## src/rtl/div_pkg.sv

```systemverilog
// ----------------------------------------------------------------------------
// div_pkg
// Shared definitions for the sequential remultiplier (dividend reconstruction
// R_0 = Q*D + R_n1 from the outputs of a restoring/non-restoring divider).
//   QW : quotient width           DW : divisor width
//   RW : remainder width          PW : product/result width
//   NW : dividend width; results at or above 2**NW are flagged as overflow
//   state_t : control FSM state encoding
// ----------------------------------------------------------------------------
package div_pkg;

    localparam int QW = 4;
    localparam int DW = 3;
    localparam int RW = 4;
    localparam int PW = 7;
    localparam int NW = 6;

    typedef enum logic [1:0] {
        IDLE = 2'd0,
        RUN  = 2'd1,
        DONE = 2'd2
    } state_t;

endpackage

```

## src/rtl/remult_add.sv

```systemverilog
// ----------------------------------------------------------------------------
// remult_add
// Combinational shifted-addend adder for one multiply step:
//   o_acc = i_acc + (i_bit ? (i_dreg << i_shift) : 0), all PW bits wide.
// Ports:
//   i_acc   [PW-1:0] running accumulator
//   i_dreg  [DW-1:0] divisor
//   i_bit            quotient bit selecting whether the divisor is added
//   i_shift [SW-1:0] weight of that quotient bit
//   o_acc   [PW-1:0] next accumulator value
// ----------------------------------------------------------------------------
module remult_add #(
    parameter int PW = 7,
    parameter int DW = 3,
    parameter int SW = 2
) (
    input  logic [PW-1:0] i_acc,
    input  logic [DW-1:0] i_dreg,
    input  logic          i_bit,
    input  logic [SW-1:0] i_shift,
    output logic [PW-1:0] o_acc
);

    logic [PW-1:0] w_addend;

    // Select the weighted divisor or zero for this step.
    always_comb begin
        w_addend = {PW{1'b0}};
        if (i_bit) begin
            w_addend = PW'(i_dreg) << i_shift;
        end else begin
            w_addend = {PW{1'b0}};
        end
    end

    assign o_acc = i_acc + w_addend;

endmodule

```

## src/rtl/seq_remultiplier.sv

```systemverilog
// ----------------------------------------------------------------------------
// seq_remultiplier
// Rebuilds the dividend R_0 = Q*D + R_n1 with one shift-and-add step per
// quotient bit, MSB first. Accept on edge k -> out_valid after edge k+QW.
// Result is held in DONE until out_ready; the next operand set can be taken
// only once the block is back in IDLE.
// Ports:
//   clk, rst_n          clock, asynchronous active-low reset
//   in_valid / in_ready operand handshake (in_ready high only in IDLE)
//   Q [QW-1:0]          quotient, Q[QW-1] is the most significant bit
//   D [DW-1:0]          divisor
//   R_n1 [RW-1:0]       remainder
//   out_valid/out_ready result handshake
//   R_0 [PW-1:0]        reconstructed dividend
//   ovf                 result >= 2**NW
// Configuration:
//   REMULT_OVF_CHECK_EN defined   : ovf is the registered (acc >= 2**NW) flag
//   REMULT_OVF_CHECK_EN undefined : ovf tied low, no compare logic
// ----------------------------------------------------------------------------
module seq_remultiplier #(
    parameter int QW = div_pkg::QW,
    parameter int DW = div_pkg::DW,
    parameter int RW = div_pkg::RW,
    parameter int PW = div_pkg::PW
) (
    input  logic          clk,
    input  logic          rst_n,
    input  logic          in_valid,
    output logic          in_ready,
    input  logic [QW-1:0] Q,
    input  logic [DW-1:0] D,
    input  logic [RW-1:0] R_n1,
    output logic          out_valid,
    input  logic          out_ready,
    output logic [PW-1:0] R_0,
    output logic          ovf
);

    localparam int CW = (QW > 1) ? $clog2(QW) : 1;

    div_pkg::state_t r_state;
    logic [PW-1:0]   r_acc;
    logic [QW-1:0]   r_qreg;
    logic [DW-1:0]   r_dreg;
    logic [CW-1:0]   r_cnt;
    logic            r_in_ready;
    logic            r_out_valid;
    logic [PW-1:0]   r_R_0;
    logic [PW-1:0]   w_acc_next;
    logic            w_qbit;
    logic            w_last_step;

    assign w_qbit      = r_qreg[r_cnt];
    assign w_last_step = (r_state == div_pkg::RUN) && (r_cnt == {CW{1'b0}});

    remult_add #(
        .PW (PW),
        .DW (DW),
        .SW (CW)
    ) u_add (
        .i_acc   (r_acc),
        .i_dreg  (r_dreg),
        .i_bit   (w_qbit),
        .i_shift (r_cnt),
        .o_acc   (w_acc_next)
    );

    // Control FSM with datapath registers and registered handshake outputs.
    always_ff @(posedge clk or negedge rst_n) begin
        if (!rst_n) begin
            r_state     <= div_pkg::IDLE;
            r_acc       <= {PW{1'b0}};
            r_qreg      <= {QW{1'b0}};
            r_dreg      <= {DW{1'b0}};
            r_cnt       <= {CW{1'b0}};
            r_in_ready  <= 1'b1;
            r_out_valid <= 1'b0;
            r_R_0       <= {PW{1'b0}};
        end else begin
            case (r_state)
                div_pkg::IDLE: begin
                    if (in_valid && r_in_ready) begin
                        r_acc      <= PW'(R_n1);
                        r_qreg     <= Q;
                        r_dreg     <= D;
                        r_cnt      <= CW'(QW - 1);
                        r_in_ready <= 1'b0;
                        r_state    <= div_pkg::RUN;
                    end else begin
                        r_in_ready <= 1'b1;
                    end
                end
                div_pkg::RUN: begin
                    r_acc <= w_acc_next;
                    if (r_cnt == {CW{1'b0}}) begin
                        // Final step: publish the sum produced this cycle.
                        r_R_0       <= w_acc_next;
                        r_out_valid <= 1'b1;
                        r_state     <= div_pkg::DONE;
                    end else begin
                        r_cnt <= r_cnt - CW'(1);
                    end
                end
                div_pkg::DONE: begin
                    if (out_ready) begin
                        r_out_valid <= 1'b0;
                        r_in_ready  <= 1'b1;
                        r_state     <= div_pkg::IDLE;
                    end else begin
                        r_out_valid <= 1'b1;
                    end
                end
                default: begin
                    r_out_valid <= 1'b0;
                    r_in_ready  <= 1'b1;
                    r_state     <= div_pkg::IDLE;
                end
            endcase
        end
    end

`ifdef REMULT_OVF_CHECK_EN
    localparam logic [PW-1:0] OVF_LIM = PW'(1 << div_pkg::NW);

    logic r_ovf;

    // Overflow flag captured together with the result.
    always_ff @(posedge clk or negedge rst_n) begin
        if (!rst_n) begin
            r_ovf <= 1'b0;
        end else if (w_last_step) begin
            r_ovf <= (w_acc_next >= OVF_LIM);
        end else begin
            r_ovf <= r_ovf;
        end
    end

    assign ovf = r_ovf;
`else
    assign ovf = 1'b0;
`endif

    assign in_ready  = r_in_ready;
    assign out_valid = r_out_valid;
    assign R_0       = r_R_0;

endmodule

```

## config.mk

```make
export PLATFORM = ihp-sg13g2
export DESIGN_NAME = seq_remultiplier
export DESIGN_NICKNAME = d
export VERILOG_FILES = /design/src/rtl/div_pkg.sv /design/src/rtl/remult_add.sv /design/src/rtl/seq_remultiplier.sv
export SDC_FILE = /design/constraint.sdc
export NUM_CORES = 1
export LEC_CHECK = 0
export BUFFER_PORTS_ARGS = -buffer_cell sg13g2_buf_2
export CORE_UTILIZATION = 55
export DETAILED_ROUTE_END_ITERATION = 12
export MAX_ROUTING_LAYER = Metal4
export PLACE_DENSITY_LB_ADDON = 0.15
export SKIP_CTS_REPAIR_TIMING = 1
export SYNTH_ARGS = -nofsm -noshare
export SYNTH_HDL_FRONTEND = slang
export SYNTH_SLANG_ARGS = --single-unit
```

## constraint.sdc

```tcl
create_clock -name clk -period 1.79 [get_ports clk]
set_input_delay 0.179 -clock clk [delete_from_list [all_inputs] [get_ports clk]]
set_output_delay 0.179 -clock clk [all_outputs]
set_load 0.01 [all_outputs]
```

* After elaboration in Yosys (flattened, before gate mapping)
Index checks and enable logic that the tools add are counted.
** Word-level totals
- Flip-flop bits (word level) :: 27
- Bits of input ports :: 15
- Output and inout bits :: 10
- Logic and storage cells :: 49
** Cells by class
- $add $sub $neg :: 2
- Magnitude comparators :: 1
- Eq/ne operators :: 6
- Shift-type cells :: 1
- Mux-type cells :: 18
- Bitwise logic cells :: 2
- Reductions and logical operators :: 11
** Operators with widths (count)
- $mux W7 :: 2
- $pmux W7 S2 :: 1
- $mux W2 :: 5
- $reduce_and A2 Y1 :: 5
- $add A7 B7 Y7 :: 1
- $shl A3 B2 Y7 :: 1
- $ne A2 B2 Y1 const B :: 3
- $pmux W1 S3 :: 2
- $pmux W2 S3 :: 1
- $reduce_and A3 Y1 :: 2
- $mux W1 :: 5
- $logic_not A2 Y1 :: 2
- $pmux W2 S2 :: 1
- $lt A2 B3 Y1 const B :: 1
- $bmux W1 S2 :: 1
- $eq A2 B1 Y1 const B :: 1
- $eq A2 B2 Y1 const B :: 1
- $ne A2 B1 Y1 const B :: 1
- $not A1 Y1 :: 2
- $reduce_bool A2 Y1 :: 1
- $sub A2 B1 Y2 const B :: 1
- $logic_and A1 B1 Y1 :: 1

* Logic depth before layout (Yosys ltp)
Gate-level depths: netlist of the first run.
- Depth after elaboration :: 5
- Mapped depth :: 10
- Depth with buffers taken out :: 8

* Cells and area by module
From an unflattened synthesis of the first run, not the netlist that was laid out.
** Unflattened totals
- Cells, all modules :: 150
- Area, all modules :: 2790.4 um^2
** Modules (own cells, without submodules)
- seq_remultiplier :: instances 1, cells each 86, area each 2086.6 um^2, sequential area each 1322.7 um^2
- remult_add :: instances 1, cells each 64, area each 703.9 um^2, sequential area each 0.0 um^2

* Worst setup path before layout of the first run
No wires, ideal clock.
- Kind :: flip-flop to flip-flop
- From :: reg r_cnt[1]
- To :: reg r_acc[5]
- Library setup time :: 131 ps
- Arrival time :: 1306 ps
- Required time :: 1659 ps
- Slack :: 353 ps
- Cell stages (with the launch flop) :: 10
- Buffers on the path :: 1
- Period minus slack after synthesis :: 1437 ps
- Cell sequence :: dfrbpq_1 > nor2_2 > and2_2 > a221oi_1 > a21oi_1 > or3_1 > and2_1 > buf_4 > mux2_1 > nand4_1
** Between the ends
- Cells in the longest elaborated chain, start to end :: 5
- Elaborated cells on any way between the ends :: 6
- Those cells by class :: add/sub (1); shift (1); mux (4)
** Ends and longest elaborated chain
- start, declared :: RTL line seq_remultiplier.sv:45 : logic [CW-1:0] r_cnt;
- start signal, assigned :: RTL line seq_remultiplier.sv:75 : r_cnt <= {CW{1'b0}};
- start signal, assigned :: RTL line seq_remultiplier.sv:86 : r_cnt <= CW'(QW - 1);
- start signal, assigned :: RTL line seq_remultiplier.sv:101 : r_cnt <= r_cnt - CW'(1);
- $bmux W1 S2 :: RTL line seq_remultiplier.sv:53 : assign w_qbit = r_qreg[r_cnt];
- $mux W1 (implied by the code) :: RTL line seq_remultiplier.sv:53
- $mux W7 (*) :: RTL line remult_add.sv:29 : if (i_bit) begin
- $add A7 B7 Y7 (*) :: RTL line remult_add.sv:36 : assign o_acc = i_acc + w_addend;
- $pmux W7 S2 (*) :: RTL line seq_remultiplier.sv:80 : case (r_state)
- end signal, assigned :: RTL line seq_remultiplier.sv:72 : r_acc <= {PW{1'b0}};
- end signal, assigned :: RTL line seq_remultiplier.sv:83 : r_acc <= PW'(R_n1);
- end signal, assigned :: RTL line seq_remultiplier.sv:94 : r_acc <= w_acc_next;
- end, declared :: RTL line seq_remultiplier.sv:42 : logic [PW-1:0] r_acc;
Every way passes the cells marked *; elsewhere a longest branch is shown, timed or not. The select of a mux whose other input is x is not followed.
A chain may end at the register's enable or synchronous reset.

* Worst setup path after layout of the first run
Ends and elaborated chain as after synthesis.

==> results of run 1 <==
worst max path at each step:
stage                                       to  slack [ns]  depth (start not counted)
after floorplan           r_acc[5]$_DFFE_PN0P_        0.35                          9
after global placement    r_acc[5]$_DFFE_PN0P_        0.26                          8
after detailed placement  r_acc[5]$_DFFE_PN0P_        0.14                          8
after CTS                 r_acc[5]$_DFFE_PN0P_        0.14                          8
after global routing      r_acc[5]$_DFFE_PN0P_        0.13                          9
final                     r_acc[5]$_DFFE_PN0P_        0.25                          9
where the power goes:
group | internal (W) | switching [W]
registers | 0.00123 | 0.000177
logic | 0.000535 | 0.000628
clock network | 0.000105 | 0.000125
total | 0.00187 | 0.000931
layout make-up:
class / count / area [sq um] / share of cell area [%]
timing repair buffer: 37 / 312 / 9.98
sequential: 27 / 1320 / 42.3
inverter: 8 / 43.5 / 1.39
clock inverter: 1 / 5.44 / 0.174
tie: 1 / 7.26 / 0.232
multi-input combinational: 131 / 1360 / 43.6
clock buffer: 5 / 72.6 / 2.32
metrics by stage:
step	power [W]	instances	worst slack (ns)
after global routing	0.00301	210	0.131
after global placement	0.00251	202	0.260
final	0.00280	210	0.252
after detailed placement	0.00257	202	0.142
after CTS	0.00280	208	0.139
after floorplan	0.00225	175	0.353
Yosys cell counts, types with 2 or more instances:
cell type	number
buf_1	7
a21oi_1	13
o21ai_1	16
nor2b_1	4
a22oi_1	2
nand4_1	4
a221oi_1	3
nor3_1	5
and2_2	2
nand3_1	9
nor2_1	13
nand3b_1	7
a21o_1	4
xor2_1	6
and2_1	3
nand2b_1	3
dfrbpq_1	27
mux2_1	8
xnor2_1	4
inv_1	8
nand2_1	17
registers in the layout (all words and copies together) (netlist names):
name / cells
out_valid: 1
R_0: 7
r_cnt: 2
r_acc: 7
r_state: 2
r_qreg: 4
in_ready: 1
r_dreg: 3
worst min-delay path: cells and delay by family:
family / cells / cell delay [ns]
buffers and inverters: 1 / 0.06
AND/OR/NAND/NOR: 1 / 0.06
AO/OA/AOI/OAI: 1 / 0.03
per-layer routing:
layer,up-vias,track usage (%),wire length (um)
Metal2,568,17.6,2610
Metal3,57,9.62,1930
Metal5,-,-,0
Metal4,0,0.0868,235
Metal1,699,-,-
cell families after synthesis:
family / count (synthesis) / share of synthesized area [%]
simple gates: 74 / 24.3
compound gates: 39 / 14.0
flops: 27 / 47.2
buf+inv: 16 / 3.88
xor+xnor: 10 / 5.18
mux: 8 / 5.18
other cells: 1 / 0.259
cell usage in the layout, fill, tap and decap left out, types with 2 or more instances in the layout:
cell	netlist	routed
a21o_1	4	4
a21oi_1	13	13
a221oi_1	3	3
a22oi_1	2	2
and2_1	3	3
and2_2	2	2
buf_1	7	13
buf_2	0	24
buf_4	1	5
dfrbpq_1	27	27
inv_1	8	9
mux2_1	8	8
nand2_1	17	17
nand2b_1	3	3
nand3_1	9	9
nand3b_1	7	7
nand4_1	4	4
nor2_1	13	13
nor2b_1	4	4
nor3_1	5	5
o21ai_1	16	16
xnor2_1	4	4
xor2_1	6	6
==> run_results.csv, run 1 <==
group,metric,value,unit
status,status,"finished clean",
global_route,grt_pass1_wl,8.06,mm
floorplan,die_area,0.0113,sq mm
synth,synth_fp_nets,190,
run,max-cap-violations,0,
detailed_routing,dr.pass1.iters,4,
hold_path,hp-class,"primary input to flop",
critical_path,r2r-start,"r_cnt[1]$_DFFE_PN0P_",
timing,fmax,650,MHz
power,vdd_drop_max,5340,uV
timing,finalCritPeriodShare,85.9,%
final_layout,fin_nets,226,
floorplan,fp-row-count,18,
timing,rsz0062_at_grt,"no",
global_route,grt_max_degree,9,
timing,setup_viol,0,
clock_tree,cts-root-buf,"buf_4",
clock_tree,cts_buffers,5,
critical_path,cp_slowest_cell,"dfrbpq_1",
synth,yosysSeqAreaShare,47.2,%
synth,yosysTopAreaCell,"dfrbpq_1",
placement,io_buffer_count,23,
timing,drv_slew,0,
global_route,grt_pass1_vias,1363,
timing,post-route-min-period,1.54,ns
synth,synth_seq_cells,27,
final_layout,area_growth,11.6,%
critical_path,slowest_delay,0.28,ns
timing,hold_ws,0.152,ns
clock_tree,insertion_delay,0.20,ns
global_route,antenna_found_initial,0,
floorplan,coreArea,0.00483,sq mm
timing,clock_skew,0.00278,ns
global_route,grt_overflow,0,
floorplan,tap_cells,0,
synth,netlist.area_leader.share,47.2,%
final_layout,diodes,0,
clock_tree,clkSinkCount,27,
floorplan,initial_core_util,58.0,%
final_layout,utilization,64.7,%
floorplan,die_w,106,um
critical_path,reg2regPathDepth,9,
critical_path,cp.required,1.87,ns
clock_tree,cts_max_path_buffers,2,
detailed_routing,antenna_left,0,
synth,synth_cell_types,31,
timing,max_slew_margin,86.2,%
hold_path,hold_path_startpoint,"R_n1[1]",
clock_tree,h-tree-depth,2,
final_layout,final_area,0.00313,sq mm
synth,synth_warnings,1,
detailed_routing,wl_per_cell,22.7,um
detailed_routing,drc,0,
critical_path,path_cells,"nor2_2 > and2_2 > a221oi_1 > buf_2 > nor2_1 > or3_1 > and2_1 > mux2_1 > nand4_1",
clock_tree,clk_pin_slew_worst_paths,0.05,ns
final_layout,fill_cells,251,
detailed_routing,routed_wl,4.77,mm
synth,synthCells,175,
synth,syn_area,0.00280,sq mm
critical_path,startpoint,"r_cnt[1]$_DFFE_PN0P_",
critical_path,startpoint_type,"flop",
critical_path,r2r-end,"r_acc[5]$_DFFE_PN0P_",
synth,synth-main-ff-cell,"dfrbpq_1",
clock_tree,tritoncts,"built",
critical_path,crit_family,"simple AND/OR/NAND/NOR gates",
critical_path,critical_path_buf_inv_count,1,
floorplan,die_h,106,um
timing,max_slew.worst_pin.slew,0.346,ns
hold_path,hold_end,"r_acc[1]$_DFFE_PN0P_",
detailed_routing,vias,1324,
placement,gp_congestion,0.583,
critical_path,rrSetupSlack,0.25,ns
timing,fin_setup_tns,0,ns
critical_path,critPathMaxFanout,8,
critical_path,crit_type,"flop to flop",
power,p_leak,122,nW
placement,placed_cell_area,0.00303,sq mm
global_route,grt_use_total,9.16,%
power,p_per_area,896,mW/mm^2
critical_path,cp-end-kind,"flop",
hold_path,holdPathStages,3,
critical_path,cp.arrival,1.62,ns
synth,synth_area_leaders,"dfrbpq_1 (47%), mux2_1 (5.2%), o21ai_1 (5.2%)",
synth,synth.avg_cell_area,16.0,sq um
detailed_routing,drt_iter0_drc,131,
final_layout,drive_gt1_share,16.2,%
timing,hold_viol_final,0,
detailed_routing,via_per_inst,6.30,
placement,hpwl,3.82,mm
timing,drv_fanout,0,
floorplan,ios,25,
No activity file was read; power rests on OpenSTA's default activity.
==> run 2, diff against run 1 <==
CORE_UTILIZATION = 57   (was 55)
==> run 2 against run 1 <==
Effect of this change: die area shrank 2.4%; cell area grew 0.23%; global-route usage grew 0.11 points; largest cell class unchanged; highest routed layer unchanged.
==> run_results.csv, run 2 (same netlist as run 1, synthesis figures left out) <==
group,metric,value,unit
status,status,"finished clean",
final_layout,fin_nets,227,
clock_tree,cts_max_path_buffers,2,
final_layout,diodes,0,
critical_path,startpoint,"r_cnt[0]$_DFFE_PN0P_",
detailed_routing,wl_per_cell,23.1,um
timing,setup_viol,0,
critical_path,cp-end-kind,"flop",
power,p_per_area,892,mW/mm^2
clock_tree,clk_pin_slew_worst_paths,0.05,ns
floorplan,coreArea,0.00474,sq mm
critical_path,critPathMaxFanout,8,
timing,fmax,618,MHz
critical_path,cp.required,1.87,ns
final_layout,area_growth,11.8,%
timing,rsz0062_at_grt,"no",
critical_path,rrSetupSlack,0.17,ns
timing,clock_skew,0.00440,ns
global_route,grt_max_degree,9,
floorplan,fp-row-count,18,
critical_path,r2r-start,"r_cnt[0]$_DFFE_PN0P_",
final_layout,fill_cells,244,
floorplan,ios,25,
clock_tree,cts-root-buf,"buf_4",
critical_path,reg2regPathDepth,10,
final_layout,ff_latch_area,0.00132,sq mm
detailed_routing,vias,1305,
final_layout,drive_gt1_share,16.1,%
placement,placed_cell_area,0.00303,sq mm
hold_path,hp-class,"primary input to flop",
timing,max_slew_margin,85.2,%
global_route,grt_overflow,0,
global_route,grt_pass1_wl,8.07,mm
timing,fin_ws,0.171,ns
timing,max_slew.worst_pin.slew,0.372,ns
global_route,antenna_found_initial,0,
timing,drv_slew,0,
placement,hpwl,3.79,mm
floorplan,initial_core_util,59.2,%
floorplan,die_area,0.0111,sq mm
critical_path,cp.arrival,1.70,ns
clock_tree,cts_buffers,5,
timing,hold_viol_final,0,
run,max-cap-violations,0,
floorplan,tap_cells,0,
floorplan,die_w,105,um
detailed_routing,drc,0,
clock_tree,insertion_delay,0.20,ns
clock_tree,clkSinkCount,27,
detailed_routing,via_per_inst,6.18,
critical_path,startpoint_type,"flop",
final_layout,multi_input_comb_area,0.00136,sq mm
clock_tree,h-tree-depth,2,
detailed_routing,dr.pass1.iters,4,
placement,gp_congestion,0.583,
timing,fin_setup_tns,0,ns
global_route,grt_pass1_vias,1356,
timing,drv_fanout,0,
timing,post-route-min-period,1.62,ns
critical_path,crit_type,"flop to flop",
critical_path,r2r-end,"r_acc[5]$_DFFE_PN0P_",
final_layout,mostFrequentLayoutCells,"dfrbpq_1 (27), buf_2 (24), nand2_1 (17), o21ai_1 (16), buf_1 (14)",
final_layout,utilization,66.2,%
timing,finalCritPeriodShare,90.5,%
final_layout,final_area,0.00314,sq mm
placement,post-place-ws,0.131,ns
power,vdd_drop_max,7290,uV
critical_path,endpoint,"r_acc[5]$_DFFE_PN0P_",
detailed_routing,routed_wl,4.87,mm
final_layout,final_common_cell,"dfrbpq_1",
power,fin_total_pwr,0.00280,W
floorplan,die_h,105,um
hold_path,hold_path_startpoint,"R_n1[1]",
placement,io_buffer_count,23,
detailed_routing,antenna_left,0,
detailed_routing,drt_iter0_drc,132,
global_route,grt_use_total,9.27,%
clock_tree,tritoncts,"built",
power,p_leak,116,nW
==> run 2: changes by cell type in the layout (fill, tap and decap cells not counted), sizes merged <==
cell / delta
buf: +1
==> run 2: worst min path at each step <==
stage / endpoint / slack [ns] / cells past startpoint
2_1_floorplan: in_ready$_DFFE_PN1P_ / 0.27 / 2
3_3_place_gp: R_0[4]$_DFFE_PN0P_ / 0.27 / 2
3_5_place_dp: R_0[2]$_DFFE_PN0P_ / 0.28 / 2
4_1_cts: r_acc[1]$_DFFE_PN0P_ / 0.15 / 3
5_1_grt: r_acc[1]$_DFFE_PN0P_ / 0.14 / 3
6_report: r_acc[1]$_DFFE_PN0P_ / 0.16 / 3
==> run 2: per-stage QoR <==
stage | hold slack [ns] | cells
2_1_floorplan | 0.273 | 175
3_3_place_gp | 0.270 | 201
3_5_place_dp | 0.277 | 201
4_1_cts | 0.150 | 207
5_1_grt | 0.141 | 211
6_report | 0.156 | 211
==> run 2: cell type report <==
cell class                 instances  area share (%)
clock buffer                       5            2.31
clock inverter                     1           0.174
inverter                           8            1.39
multi-input combinational        131            43.5
sequential                        27            42.2
tie                                1           0.231
timing repair buffer              38            10.2
==> run 2: power breakdown <==
part	internal [W]	switching (W)
clock	0.000105	0.000127
sequential	0.00123	0.000173
combinational	0.000532	0.000628
==> run 2: layer usage <==
layer / wire, um / GRT usage (%) / up-vias
Metal5: 0 / - / -
Metal4: 184 / 0 / 0
Metal3: 2050 / 10.5 / 38
Metal2: 2640 / 16.9 / 566
Metal1: - / - / 701
==> run 2: critical path: stages (launching register included) <==
cell and delay (ns):
dfrbpq_1 0.26, buf_1 0.15, nand3_1 0.11, a21oi_2 0.11, a221oi_1 0.13, buf_1 0.12, nor2_1 0.09, or3_1 0.12
and2_1 0.17, mux2_1 0.20, nand4_1 0.04
